`src/rtl/tx_seq_pkg.sv`:
```
// Shared definitions for the Q-channel transmit rate sequencer: state encoding,
// rate ratios relative to clk, and the phase-counter width.
package tx_seq_pkg;

    typedef enum logic [1:0] {
        ST_IDLE  = 2'd0,
        ST_RUN   = 2'd1,
        ST_FLUSH = 2'd2
    } seq_state_e;

    localparam int INT_RATIO = 2;
    localparam int SAM_RATIO = 4;
    localparam int SYM_RATIO = 16;
    localparam int PHASE_W   = 4;

    localparam logic [PHASE_W-1:0] PHASE_LAST = PHASE_W'(SYM_RATIO - 1);

    // Ratios are powers of two, so a strobe fires when the low phase bits are zero.
    function automatic logic on_rate(input logic [PHASE_W-1:0] ph, input int ratio);
        return (ph & PHASE_W'(ratio - 1)) == '0;
    endfunction

endpackage

```
`src/rtl/tx_rate_sequencer_if.sv`:
```
// Control/strobe bundle between the sequencer and the transmit chain.
interface tx_rate_sequencer_if;
    import tx_seq_pkg::*;

    logic               start;
    logic               stop;
    logic               int_en;
    logic               sam_en;
    logic               sym_en;
    logic               data_gate;
    logic               clear_accum;
    logic               busy;
    logic [PHASE_W-1:0] phase;

    modport master (
        output start, stop,
        input  int_en, sam_en, sym_en, data_gate, clear_accum, busy, phase
    );

    modport slave (
        input  start, stop,
        output int_en, sam_en, sym_en, data_gate, clear_accum, busy, phase
    );

endinterface

```
`src/rtl/tx_phase_gen.sv`:
```
// Symbol phase counter with registered clock-enable decode; strobes are decoded
// from the phase value being loaded so they line up with the phase output.
module tx_phase_gen
    import tx_seq_pkg::*;
(
    input  logic               clk,
    input  logic               rst,
    input  logic               i_run,
    input  logic               i_sync,
    output logic [PHASE_W-1:0] o_phase,
    output logic               o_int_en,
    output logic               o_sam_en,
    output logic               o_sym_en
);

    logic [PHASE_W-1:0] r_phase;
    logic               r_int_en;
    logic               r_sam_en;
    logic               r_sym_en;
    logic [PHASE_W-1:0] w_phase_nxt;

    assign w_phase_nxt = i_sync ? '0 : r_phase + PHASE_W'(1);

    always_ff @(posedge clk or posedge rst) begin
        if (rst) begin
            r_phase  <= '0;
            r_int_en <= 1'b0;
            r_sam_en <= 1'b0;
            r_sym_en <= 1'b0;
        end else if (!i_run) begin
            r_phase  <= '0;
            r_int_en <= 1'b0;
            r_sam_en <= 1'b0;
            r_sym_en <= 1'b0;
        end else begin
            r_phase  <= w_phase_nxt;
            r_int_en <= on_rate(w_phase_nxt, INT_RATIO);
            r_sam_en <= on_rate(w_phase_nxt, SAM_RATIO);
            r_sym_en <= on_rate(w_phase_nxt, SYM_RATIO);
        end
    end

    assign o_phase  = r_phase;
    assign o_int_en = r_int_en;
    assign o_sam_en = r_sam_en;
    assign o_sym_en = r_sym_en;

endmodule

```
`src/rtl/tx_rate_sequencer.sv`:
```
// Start/stop sequencing of the Q-channel transmit chain: RUN/FLUSH/IDLE control,
// symbol-boundary aligned data gating and accumulation-window framing.
//
// state    | meaning
// ST_IDLE  | chain stopped, phase held at 0, all strobes low
// ST_RUN   | strobes running, source data passed (data_gate=1)
// ST_FLUSH | strobes running, zero data driven to drain filter delay lines
module tx_rate_sequencer
    import tx_seq_pkg::*;
#(
    parameter int ACC_SYMS   = 1024,
    parameter int FLUSH_SYMS = 8
) (
    input  logic                clk,
    input  logic                reset,
    tx_rate_sequencer_if.slave  bus
);

    localparam int SCW = $clog2(ACC_SYMS);
    localparam int FCW = $clog2(FLUSH_SYMS + 1);
    localparam logic [FCW-1:0] FLUSH_LAST = FCW'(FLUSH_SYMS - 1);

    seq_state_e         r_state;
    seq_state_e         w_state_nxt;
    logic               r_stop_pend;
    logic               w_stop_pend_nxt;
    logic               r_restart_pend;
    logic               w_restart_pend_nxt;
    logic [FCW-1:0]     r_flush_cnt;
    logic [FCW-1:0]     w_flush_cnt_nxt;
    logic [SCW-1:0]     r_sym_cnt;
    logic [SCW-1:0]     w_sym_cnt_nxt;
    logic               r_data_gate;
    logic               r_clear_accum;
    logic               r_busy;
    logic               w_clear_nxt;
    logic               w_wrap;
    logic               w_run;
    logic               w_sync;
    logic [PHASE_W-1:0] w_phase;
    logic               w_int_en;
    logic               w_sam_en;
    logic               w_sym_en;

    assign w_wrap = (w_phase == PHASE_LAST);
    assign w_run  = (w_state_nxt != ST_IDLE);
    assign w_sync = (r_state == ST_IDLE);

    always_ff @(posedge clk or posedge reset) begin
        if (reset) begin
            r_state        <= ST_IDLE;
            r_stop_pend    <= 1'b0;
            r_restart_pend <= 1'b0;
            r_flush_cnt    <= '0;
            r_sym_cnt      <= '0;
            r_data_gate    <= 1'b0;
            r_clear_accum  <= 1'b0;
            r_busy         <= 1'b0;
        end else begin
            r_state        <= w_state_nxt;
            r_stop_pend    <= w_stop_pend_nxt;
            r_restart_pend <= w_restart_pend_nxt;
            r_flush_cnt    <= w_flush_cnt_nxt;
            r_sym_cnt      <= w_sym_cnt_nxt;
            r_data_gate    <= (w_state_nxt == ST_RUN);
            r_clear_accum  <= w_clear_nxt;
            r_busy         <= w_run;
        end
    end

    always_comb begin
        w_state_nxt        = r_state;
        w_stop_pend_nxt    = r_stop_pend;
        w_restart_pend_nxt = r_restart_pend;
        w_flush_cnt_nxt    = r_flush_cnt;
        w_sym_cnt_nxt      = r_sym_cnt;
        w_clear_nxt        = 1'b0;

        case (r_state)
            ST_IDLE: begin
                if (bus.start && !bus.stop) begin
                    w_state_nxt   = ST_RUN;
                    w_sym_cnt_nxt = '0;
                    w_clear_nxt   = 1'b1;
                end
            end
            ST_RUN: begin
                if (bus.stop) begin
                    w_stop_pend_nxt = 1'b1;
                end
                // A stop seen on the wrap edge itself still ends this symbol.
                if (w_wrap) begin
                    if (r_stop_pend || bus.stop) begin
                        w_state_nxt     = ST_FLUSH;
                        w_flush_cnt_nxt = '0;
                        w_stop_pend_nxt = 1'b0;
                    end else begin
                        w_sym_cnt_nxt = r_sym_cnt + SCW'(1);
                        w_clear_nxt   = (w_sym_cnt_nxt == '0);
                    end
                end
            end
            ST_FLUSH: begin
                if (bus.start) begin
                    w_restart_pend_nxt = 1'b1;
                end
                if (w_wrap) begin
                    if (r_flush_cnt == FLUSH_LAST) begin
                        w_restart_pend_nxt = 1'b0;
                        if (r_restart_pend || bus.start) begin
                            w_state_nxt   = ST_RUN;
                            w_sym_cnt_nxt = '0;
                            w_clear_nxt   = 1'b1;
                        end else begin
                            w_state_nxt = ST_IDLE;
                        end
                    end else begin
                        w_flush_cnt_nxt = r_flush_cnt + FCW'(1);
                    end
                end
            end
            default: begin
                w_state_nxt = ST_IDLE;
            end
        endcase
    end

    tx_phase_gen u_phase_gen (
        .clk      (clk),
        .rst      (reset),
        .i_run    (w_run),
        .i_sync   (w_sync),
        .o_phase  (w_phase),
        .o_int_en (w_int_en),
        .o_sam_en (w_sam_en),
        .o_sym_en (w_sym_en)
    );

    assign bus.phase       = w_phase;
    assign bus.int_en      = w_int_en;
    assign bus.sam_en      = w_sam_en;
    assign bus.sym_en      = w_sym_en;
    assign bus.data_gate   = r_data_gate;
    assign bus.clear_accum = r_clear_accum;
    assign bus.busy        = r_busy;

endmodule

```
`src/flat_wrapper.sv`:
```
// flat-port wrapper written by rule: the top's interface ports become plain ports
module tx_rate_sequencer_flat import tx_seq_pkg::*;
#(
    parameter int ACC_SYMS   = 1024,
    parameter int FLUSH_SYMS = 8
)
  (clk, reset, bus_start, bus_stop, bus_int_en, bus_sam_en, bus_sym_en, bus_data_gate, bus_clear_accum, bus_busy, bus_phase);
  tx_rate_sequencer_if bus_i ();
  input  logic clk;
  input  logic reset;
  input wire logic [$bits(bus_i.start)-1:0] bus_start;
  input wire logic [$bits(bus_i.stop)-1:0] bus_stop;
  output wire logic [$bits(bus_i.int_en)-1:0] bus_int_en;
  output wire logic [$bits(bus_i.sam_en)-1:0] bus_sam_en;
  output wire logic [$bits(bus_i.sym_en)-1:0] bus_sym_en;
  output wire logic [$bits(bus_i.data_gate)-1:0] bus_data_gate;
  output wire logic [$bits(bus_i.clear_accum)-1:0] bus_clear_accum;
  output wire logic [$bits(bus_i.busy)-1:0] bus_busy;
  output wire logic [$bits(bus_i.phase)-1:0] bus_phase;
  assign bus_i.start = bus_start;
  assign bus_i.stop = bus_stop;
  assign bus_int_en = bus_i.int_en;
  assign bus_sam_en = bus_i.sam_en;
  assign bus_sym_en = bus_i.sym_en;
  assign bus_data_gate = bus_i.data_gate;
  assign bus_clear_accum = bus_i.clear_accum;
  assign bus_busy = bus_i.busy;
  assign bus_phase = bus_i.phase;
  tx_rate_sequencer #(.ACC_SYMS(ACC_SYMS), .FLUSH_SYMS(FLUSH_SYMS)) u_core (.clk(clk), .reset(reset), .bus(bus_i));
endmodule
```
`config.mk`:
```
export PLATFORM = asap7
export DESIGN_NAME = tx_rate_sequencer_flat
export DESIGN_NICKNAME = d
export VERILOG_FILES = /design/src/rtl/tx_seq_pkg.sv /design/src/rtl/tx_rate_sequencer_if.sv /design/src/rtl/tx_phase_gen.sv /design/src/rtl/tx_rate_sequencer.sv /design/src/flat_wrapper.sv
export SDC_FILE = /design/constraint.sdc
export NUM_CORES = 1
export LEC_CHECK = 0
export BUFFER_PORTS_ARGS = -buffer_cell BUFx3_ASAP7_75t_R
export CELL_PAD_IN_SITES_DETAIL_PLACEMENT = 0
export CELL_PAD_IN_SITES_GLOBAL_PLACEMENT = 1
export CORE_MARGIN = 0.5
export CORE_UTILIZATION = 30
export CORNER = BC
export CTS_BUF_LIST = BUFx4_ASAP7_75t_R
export DETAILED_ROUTE_END_ITERATION = 10
export GPL_ROUTABILITY_DRIVEN = 0
export PLACE_DENSITY = 0.61
export SYNTH_ARGS = -nofsm -noshare
export SYNTH_HDL_FRONTEND = slang
export SYNTH_SLANG_ARGS = --single-unit
```
`constraint.sdc`:
```
# times in ps, capacitances in fF
create_clock -name clk -period 624 [get_ports clk]
set_input_delay 93.6 -clock clk [delete_from_list [all_inputs] [get_ports clk]]
set_output_delay 93.6 -clock clk [all_outputs]
set_load 5 [all_outputs]
```
==> impl_metrics.csv, run 1 <==
group,metric,value,unit
route,dr.first_iter.drc_count,38,
critical_path,end_kind,"output port",
timing,worstMarginPinSlew,170.3,ps
hold_path,hold_class,"reg2reg",
synthesis,synth-seq-cells,27,
timing,final-hold-violation-count,0,
route,firstDrtPassIters,2,
global_routing,grtUsageTotal,5.173,%
status,outcome,"complete, no violations",
synthesis,synth_top_area_cell,"DFFASRHQNx1",
timing,fin_setup_tns,0,ps
synthesis,syn_area,22.95,sq um
critical_path,path_max_fanout,11,
route,via_per_inst,5.859,
timing,fin_crit,259.8,ps
route,wire_per_inst,1.492,um
layout,insertedDiodeCount,0,
critical_path,criticalPathCategory,"reg2out",
critical_path,required,530,ps
synthesis,yosysSeqAreaShare,44.60,%
route,drc,0,
placed_design,io_buffers,13,
synthesis,synth_area_leaders,"DFFASRHQNx1 45%, AND2x2 5.3%, OAI21x1 5.1%",
synthesis,synth_top_area_share,44.60,%
die,ios,14,
synthesis,synthArstFlopShare,100.0,%
synthesis,synth_warnings,1,
global_routing,grt_max_degree,28,
die,dieArea,94.98,sq um
power,power,0.00008286,W
timing,slew_headroom,46.79,%
critical_path,critPathArrivalTime,166,ps
cts,clk_latency,42,ps
cts,cts-resized-gates,0,
placed_design,post-place-ws,390.2,ps
layout,nets,203,
power,power.density,3099,nW/um^2
cts,cts.sinks,27,
timing,finalSetupViolations,0,
placed_design,place_hpwl,281.2,um
placed_design,dp_cells,258,
job,cap_violations,0,
timing,rsz0062_at_grt,"false",
route,ant_nets,0,
cts,cts.clk_slew.worst_paths,22,ps
global_routing,grt_pass1_wl,635,um
route,drt_wl_total,391,um
cts,numCtsBuffers,3,
global_routing,grt_pass1_vias,1297,
power,irDropWorstVdd,0.0008847,V
layout,drive_above_1_share,28.79,%
layout,fin_cells,262,
route,vias,1535,
synthesis,ys_top_cells_by_count,"27 x DFFASRHQNx1, 22 x INVx1, 14 x AND2x2",
cts,clockBufferDepth,2,
critical_path,max_stage_delay,73,ps
timing,clock.fmax,3849,MHz
cts,cts_root_buf,"BUFx4",
die,num_rows,32,
die,die_w,9.746,um
timing,clock_skew,2.566,ps
critical_path,crit_path_start_kind,"register",
synthesis,syn_avg_cell_area,0.1417,sq um
timing,fin_crit_sh,41.64,%
die,fp.dieH,9.746,um
synthesis,synth_cell_types,36,
critical_path,path_delay_family,"flip-flops",
critical_path,worst_path_max_delay_cell,"DFFASRHQNx1",
cts,cts_tree,"done",
die,core-area,75.12,sq um
die,initial_core_util,30.55,%
synthesis,synth.most_common_cell,"DFFASRHQNx1",
synthesis,synthCells,162,
critical_path,critPathBufInv,2,
critical_path,cp_cell_sequence,"INVx2 -> BUFx3",
cts,post-cts-setup-buffer-count,0,
timing,setup_ws,364.2,ps
layout,syn2layout_area_growth,16.52,%
cts,cts_hold_buf,0,
global_routing,grt_remaining_overflow,0,
power,p_leak,14.56,nW
timing,slew_violations,0,
cts,htreeDepth,1,
synthesis,synth_top_flop_cell,"DFFASRHQNx1",
through the flow:
step                util, %  hold WS [ps]  area, sq um
floorplan                 -         35.71        24.09
global placement      35.07         36.71        26.35
detailed placement    35.07         37.16        26.35
CTS                   35.60         37.43        26.74
global route          35.60         38.73        26.74
finish                35.60         37.02        26.74
worst reg2reg max path, delay by kind of cell, from the launching register on:
family / cells / stage delay, ps
flip-flops: 1 / 73
AND/OR/NAND/NOR: 2 / 68
AO/OA/AOI/OAI: 2 / 51
buffers and inverters: 1 / 29
placed cells by master (no fill, tap or decap), types with 3 or more instances in the layout:
cell         count
BUFx3           13
OAI21x1         10
AO21x1           4
OA21x2           8
TIEHIx1         27
AND3x1           5
NOR2x1           5
INVx1           22
AND2x2          14
AND5x1           3
NAND2x1         11
AOI21x1          3
OR4x1            8
OR3x1            7
DFFASRHQNx1     27
BUFx4            3
layout make-up:
| class | count | area [sq um] |
|---|---|---|
| fillers | 392 | 48.38 |
| flip-flops and latches | 27 | 10.24 |
| inverters | 23 | 1.021 |
| multi-input cells | 104 | 10.91 |
| clock buffers | 3 | 0.3062 |
| repair buffers | 13 | 1.137 |
| well taps | 64 | 1.866 |
| clock inverters | 1 | 0.08748 |
| tie cells | 27 | 1.181 |
kinds of logic (layout without fill, tap and decap cells):
group,Yosys count,in the layout,share of synthesized area (%)
AO/OA/AOI/OAI,38,38,20.08
XOR/XNOR,1,1,0.6989
buffers and inverters,30,40,7.687
flip-flops,27,27,44.60
other,1,27,0.1906
AND/OR/NAND/NOR,65,65,26.75
sequential cells by signal (all words and copies together) (netlist names):
register / cells
u_core.r_sym_cnt: 10
u_core.r_flush_cnt: 4
u_core.r_stop_pend: 1
u_core.u_phase_gen.o_sym_en: 1
u_core.r_restart_pend: 1
u_core.u_phase_gen.o_int_en: 1
u_core.u_phase_gen.o_sam_en: 1
u_core.bus.busy: 1
u_core.bus.clear_accum: 1
u_core.r_state: 1
u_core.u_phase_gen.o_phase: 4
u_core.bus.data_gate: 1
power breakdown:
| group | internal, W | leakage (nW) | total, W | switching (W) |
|---|---|---|---|---|
| clock network | 0.0000127 | 0.294 | 0.0000340 | 0.0000212 |
| registers | 0.0000445 | 3.08 | 0.0000445 | 0.000000000000000781 |
| logic | 0.000000711 | 11.2 | 0.00000439 | 0.00000367 |
path summary, 6_finish.rpt:
| check | from | cells after the start | slack (ps) | end |
|---|---|---|---|---|
| max | u_core.bus.data_gate$_DFF_PP0_ | 2 | 364 | bus_data_gate |
| min | u_core.r_flush_cnt[3]$_DFFE_PP0P_ | 1 | 37 | u_core.r_flush_cnt[3]$_DFFE_PP0P_ |
| max reg2reg | u_core.bus.data_gate$_DFF_PP0_ | 5 | 391 | u_core.r_sym_cnt[3]$_DFFE_PP0P_ |
| min reg2reg | u_core.r_flush_cnt[3]$_DFFE_PP0P_ | 1 | 37 | u_core.r_flush_cnt[3]$_DFFE_PP0P_ |
| max in group asynchronous | reset | 2 | 508 | u_core.r_stop_pend$_DFFE_PP0P_ |
| min in group asynchronous | reset | 2 | 93 | u_core.r_sym_cnt[1]$_DFFE_PP0P_ |
metal layers:
layer	vias to the layer above	track usage, %	wire length [um]
M7	-	0	0
M6	0	0	0
M5	0	1.582	8
M4	8	1.183	19
M3	58	9.317	183
M2	865	13.29	179
M1	604	-	-
(Power assumes the default switching activity.)
==> inputs of run 2 (changes only) <==
clock period = 270 ps   (was 624 ps; I/O delays follow)
==> impl_metrics.csv, run 2 (same netlist as run 1, synthesis figures left out) <==
group,metric,value,unit
layout,largest_reg_flops,10,
critical_path,critPathBufInv,0,
power,p_leak,14.89,nW
hold_path,hold_class,"in2reg",
timing,fin_crit_sh,84.63,%
timing,fin_crit,228.5,ps
timing,worstMarginPinSlew,166.0,ps
layout,final_core_util,35.91,%
layout,nets,206,
timing,rsz0062_at_grt,"false",
cts,htreeDepth,1,
route,ant_nets,0,
die,num_rows,32,
route,drt_wl_total,397,um
cts,clockBufferDepth,2,
critical_path,critPathArrivalTime,257,ps
cts,cts_tree,"done",
critical_path,r2r-start,"u_core.u_phase_gen.o_phase[0]$_DFF_PP0_",
power,power,0.0001869,W
layout,drive_above_1_share,29.85,%
layout,fin_cells,265,
status,outcome,"complete, no violations",
cts,numCtsBuffers,3,
route,wire_per_inst,1.498,um
layout,fillCellCount,385,
timing,final-hold-violation-count,0,
critical_path,required,299,ps
route,vias,1581,
route,via_per_inst,5.966,
die,initial_core_util,30.55,%
critical_path,cp_cell_sequence,"OR4x1 -> OR3x2 -> AOI211x1 -> AND5x1 -> AO21x2",
timing,slew_violations,0,
route,maxUsedRoutingLayer,"M5",
die,fp.dieH,9.746,um
die,die_w,9.746,um
critical_path,end_kind,"register",
placed_design,dp_cells,261,
cts,cts.sinks,27,
route,dr.first_iter.drc_count,38,
critical_path,r2r_end,"u_core.r_sym_cnt[2]$_DFFE_PP0P_",
power,irDropWorstVdd,0.002025,V
critical_path,crit_path_start_kind,"register",
cts,clk_latency,41,ps
critical_path,max_stage_delay,58,ps
cts,cts.clk_slew.worst_paths,21,ps
critical_path,worst_path_max_delay_cell,"DFFASRHQNx1",
job,cap_violations,0,
critical_path,path_max_fanout,7,
route,firstDrtPassIters,4,
timing,slew_headroom,48.11,%
timing,fin_setup_tns,0,ps
layout,insertedDiodeCount,0,
timing,clock.fmax,4376,MHz
critical_path,critical_path.endpoint,"u_core.r_sym_cnt[2]$_DFFE_PP0P_",
critical_path,startpoint,"u_core.u_phase_gen.o_phase[0]$_DFF_PP0_",
critical_path,criticalPathCategory,"reg2reg",
cts,cts_root_buf,"BUFx4",
global_routing,grt_remaining_overflow,0,
placed_design,post-place-ws,44.30,ps
global_routing,grt_pass1_vias,1398,
die,ios,14,
global_routing,grt_max_degree,28,
power,power.density,6927,nW/um^2
layout,layout_common_cells,"27 x DFFASRHQNx1, 27 x TIEHIx1, 22 x INVx1, 16 x BUFx3, 14 x AND2x2",
die,dieArea,94.98,sq um
critical_path,r2r_slack,41,ps
timing,finalSetupViolations,0,
placed_design,io_buffers,13,
route,wl_m3,188,um
die,core-area,75.12,sq um
critical_path,r2r_cells,5,
layout,top_register,"u_core.r_sym_cnt",
global_routing,grtUsageTotal,5.315,%
cts,post-cts-setup-buffer-count,0,
timing,setup_ws,41.50,ps
cts,cts_hold_buf,0,
route,drc,0,
timing,clock_skew,3.042,ps
layout,syn2layout_area_growth,17.53,%
global_routing,grt_pass1_wl,661,um
route,wl_m4,16,um
cts,cts-resized-gates,0,
critical_path,cp.depth,5,
critical_path,path_delay_family,"simple AND/OR/NAND/NOR gates",
route,wl_m2,187,um
placed_design,place_hpwl,289,um
-- run 2: changes by cell type in the layout (fill, tap and decap cells not counted) --
cell	previous run	this run
INVx4	1	0
INVx2	1	2
BUFx3	13	16
-- run 2: worst min-delay path: cells and delay by family --
| kind | cells | cell delay, ps |
|---|---|---|
| buffers and inverters | 2 | 20 |
| AO/OA/AOI/OAI | 2 | 19 |
-- run 2: final cells by class --
cell class / instances / area, sq um / area share, %
multi-input cells: 104 / 10.91 / 40.43
flip-flops and latches: 27 / 10.24 / 37.95
well taps: 64 / 1.866 / 6.919
repair buffers: 16 / 1.400 / 5.189
tie cells: 27 / 1.181 / 4.378
inverters: 23 / 1.021 / 3.784
clock buffers: 3 / 0.3062 / 1.135
clock inverters: 1 / 0.05832 / 0.2162
-- run 2: worst min path at each step --
stage,depth (start not counted),to,slack (ps),startpoint
floorplan,1,u_core.r_flush_cnt[3]$_DFFE_PP0P_,36,u_core.r_flush_cnt[3]$_DFFE_PP0P_
global placement,1,u_core.r_flush_cnt[3]$_DFFE_PP0P_,38,u_core.r_flush_cnt[3]$_DFFE_PP0P_
detailed placement,1,u_core.r_flush_cnt[3]$_DFFE_PP0P_,38,u_core.r_flush_cnt[3]$_DFFE_PP0P_
CTS,4,u_core.r_restart_pend$_DFFE_PP0P_,24,bus_start
global route,4,u_core.r_restart_pend$_DFFE_PP0P_,23,bus_start
finish,4,u_core.r_restart_pend$_DFFE_PP0P_,24,bus_start
-- run 2: stage by stage --
step / cell area (sq um) / hold slack, ps
final: 26.97 / 24.30
after global routing: 26.97 / 23.45
after CTS: 26.97 / 23.72
after detailed placement: 26.61 / 37.85
after global placement: 26.61 / 37.93
after floorplan: 24.09 / 35.71
-- run 2: power breakdown --
part                 switching (W)  leakage (nW)  internal (W)
Sequential     0.00000000000000186          3.08      0.000103
Clock                    0.0000457         0.261     0.0000282
Combinational           0.00000844          11.6    0.00000164
-- run 2: per-layer routing --
metal,vias to the layer above,track usage (%)
M1,610,-
M2,927,13.81
M3,39,9.803
M4,5,1.014
M5,0,1.363
M6,0,0
M7,-,0
==> inputs of run 3 (changes only) <==
PLACE_DENSITY = 0.62   (was 0.61)
clock period = 190 ps   (was 270 ps; I/O delays follow)
==> impl_metrics.csv, run 3 (same netlist as run 1, synthesis figures left out) <==
group,metric,value,unit
power,p_leak,19.86,nW
critical_path,end_kind,"register",
cts,numCtsBuffers,3,
global_routing,grtUsageTotal,5.510,%
cts,clockBufferDepth,2,
layout,drive_above_1_share,40.43,%
layout,insertedDiodeCount,0,
layout,syn2layout_area_growth,31.07,%
hold_path,hold_class,"in2async",
global_routing,grt_max_degree,28,
route,drt_wl_total,412,um
timing,rsz0062_at_grt,"true",
global_routing,grt_remaining_overflow,0,
timing,hold_ws,7.953,ps
power,irDropWorstVdd,0.003192,V
die,fp.dieH,9.746,um
layout,nets,240,
critical_path,critPathBufInv,0,
cts,cts_tree,"done",
timing,finalSetupViolations,2,
die,core-area,75.12,sq um
placed_design,io_buffers,13,
status,outcome,"complete, but fails checks",
layout,top_register,"u_core.r_sym_cnt",
critical_path,required,219,ps
layout,layout_common_cells,"48 x BUFx3, 27 x DFFASRHQNx1, 27 x TIEHIx1, 22 x INVx1, 14 x AND2x2",
timing,slew_headroom,80.67,%
route,ant_nets,0,
global_routing,grt_pass1_wl,673,um
layout,largest_reg_flops,10,
critical_path,critPathArrivalTime,223,ps
job,cap_violations,0,
cts,cts.sinks,27,
critical_path,r2r_slack,-4,ps
status,violations,"negative setup slack",
timing,worstMarginPinSlew,61.86,ps
timing,clock.fmax,5154,MHz
route,vias,1706,
timing,final-hold-violation-count,0,
critical_path,max_stage_delay,45,ps
cts,cts_root_buf,"BUFx4",
critical_path,cp_cell_sequence,"OR4x1 -> OR3x2 -> AOI211x1 -> AND5x1 -> AO21x2",
critical_path,criticalPathCategory,"reg2reg",
cts,clk_latency,41,ps
route,dr.first_iter.drc_count,18,
placed_design,place_hpwl,308.8,um
timing,fin_crit_sh,102.1,%
die,num_rows,32,
cts,cts.clk_slew.worst_paths,21,ps
critical_path,path_max_fanout,5,
layout,layout_commonest_cell,"BUFx3",
die,ios,14,
critical_path,path_delay_family,"simple AND/OR/NAND/NOR gates",
global_routing,grt_pass1_vias,1466,
timing,fin_setup_tns,-8.022,ps
timing,setup_ws,-4.017,ps
critical_path,crit_path_start_kind,"register",
placed_design,post-place-ws,-4.196,ps
die,dieArea,94.98,sq um
critical_path,worst_path_max_delay_cell,"DFFASRHQNx1",
route,wire_per_inst,1.378,um
timing,clock_skew,2.590,ps
route,firstDrtPassIters,4,
cts,htreeDepth,1,
die,die_w,9.746,um
timing,fin_crit,194.0,ps
route,drc,0,
timing,slew_violations,0,
cts,cts_hold_buf,0,
die,initial_core_util,30.55,%
power,power.density,8867,nW/um^2
route,via_per_inst,5.706,
==> run 3: cell types whose count changed in the layout (fill, tap and decap cells not counted) <==
cell    previous run  this run
OR3x1              7         6
BUFx6f             0         2
OR3x2              2         3
BUFx3             16        48
==> run 3: power breakdown <==
group	internal [W]	switching [W]
Combinational	0.00000289	0.0000123
Clock	0.0000401	0.0000655
Sequential	0.000146	0.00000000000000256
Total	0.000189	0.0000778
==> run 3: worst paths after layout <==
kind                       depth (start not counted)                                 endpoint                                     from
min reg2reg                                        1        u_core.r_flush_cnt[3]$_DFFE_PP0P_        u_core.r_flush_cnt[3]$_DFFE_PP0P_
max reg2reg                                        5          u_core.r_sym_cnt[6]$_DFFE_PP0P_  u_core.u_phase_gen.o_phase[1]$_DFF_PP0_
min in group clk                                   4        u_core.r_restart_pend$_DFFE_PP0P_                                bus_start
max in group asynchronous                          3  u_core.u_phase_gen.o_phase[2]$_DFF_PP0_                                    reset
min                                                3    u_core.u_phase_gen.o_sym_en$_DFF_PP0_                                    reset
max                                                5          u_core.r_sym_cnt[6]$_DFFE_PP0P_  u_core.u_phase_gen.o_phase[1]$_DFF_PP0_
==> run 3: final cells by class <==
type	instances	area [sq um]
Tap cell	64	1.866
Multi-Input combinational cell	104	10.92
Clock buffer	3	0.3062
Sequential cell	27	10.24
Tie cell	27	1.181
Inverter	23	1.021
Fill cell	382	45.04
Clock inverter	1	0.05832
Timing Repair Buffer	50	4.491
==> run 3: stage by stage <==
stage | power (W) | utilization [%] | instances | cell area [sq um]
floorplan | 0.0001618 | - | 188 | 24.16
global placement | 0.0001660 | 38.26 | 284 | 28.74
detailed placement | 0.0001659 | 38.26 | 284 | 28.74
CTS | 0.0002708 | 38.98 | 290 | 29.28
global route | 0.0002771 | 40.04 | 299 | 30.08
finish | 0.0002667 | 40.04 | 299 | 30.08
==> run 3: timing repair <==
item	CTS	global route
setup buffers	2	9
resized for setup	0	1
pin swaps	3	5
endpoints found under the setup margin	2	7
==> run 3: metal layers <==
layer / GRT usage [%] / up-vias / wire length [um]
M1: - / 678 / -
M2: 13.40 / 935 / 169
M3: 10.42 / 84 / 197
M4: 1.310 / 9 / 35
M5: 1.802 / 0 / 9
M6: 0 / 0 / 0
M7: 0 / - / 0
==> run 3: worst reg2reg max path, delay by kind of cell (launching register included) <==
kind | cells | stage delay (ps)
compound gates | 2 | 38
flops | 1 | 45
simple gates | 3 | 99
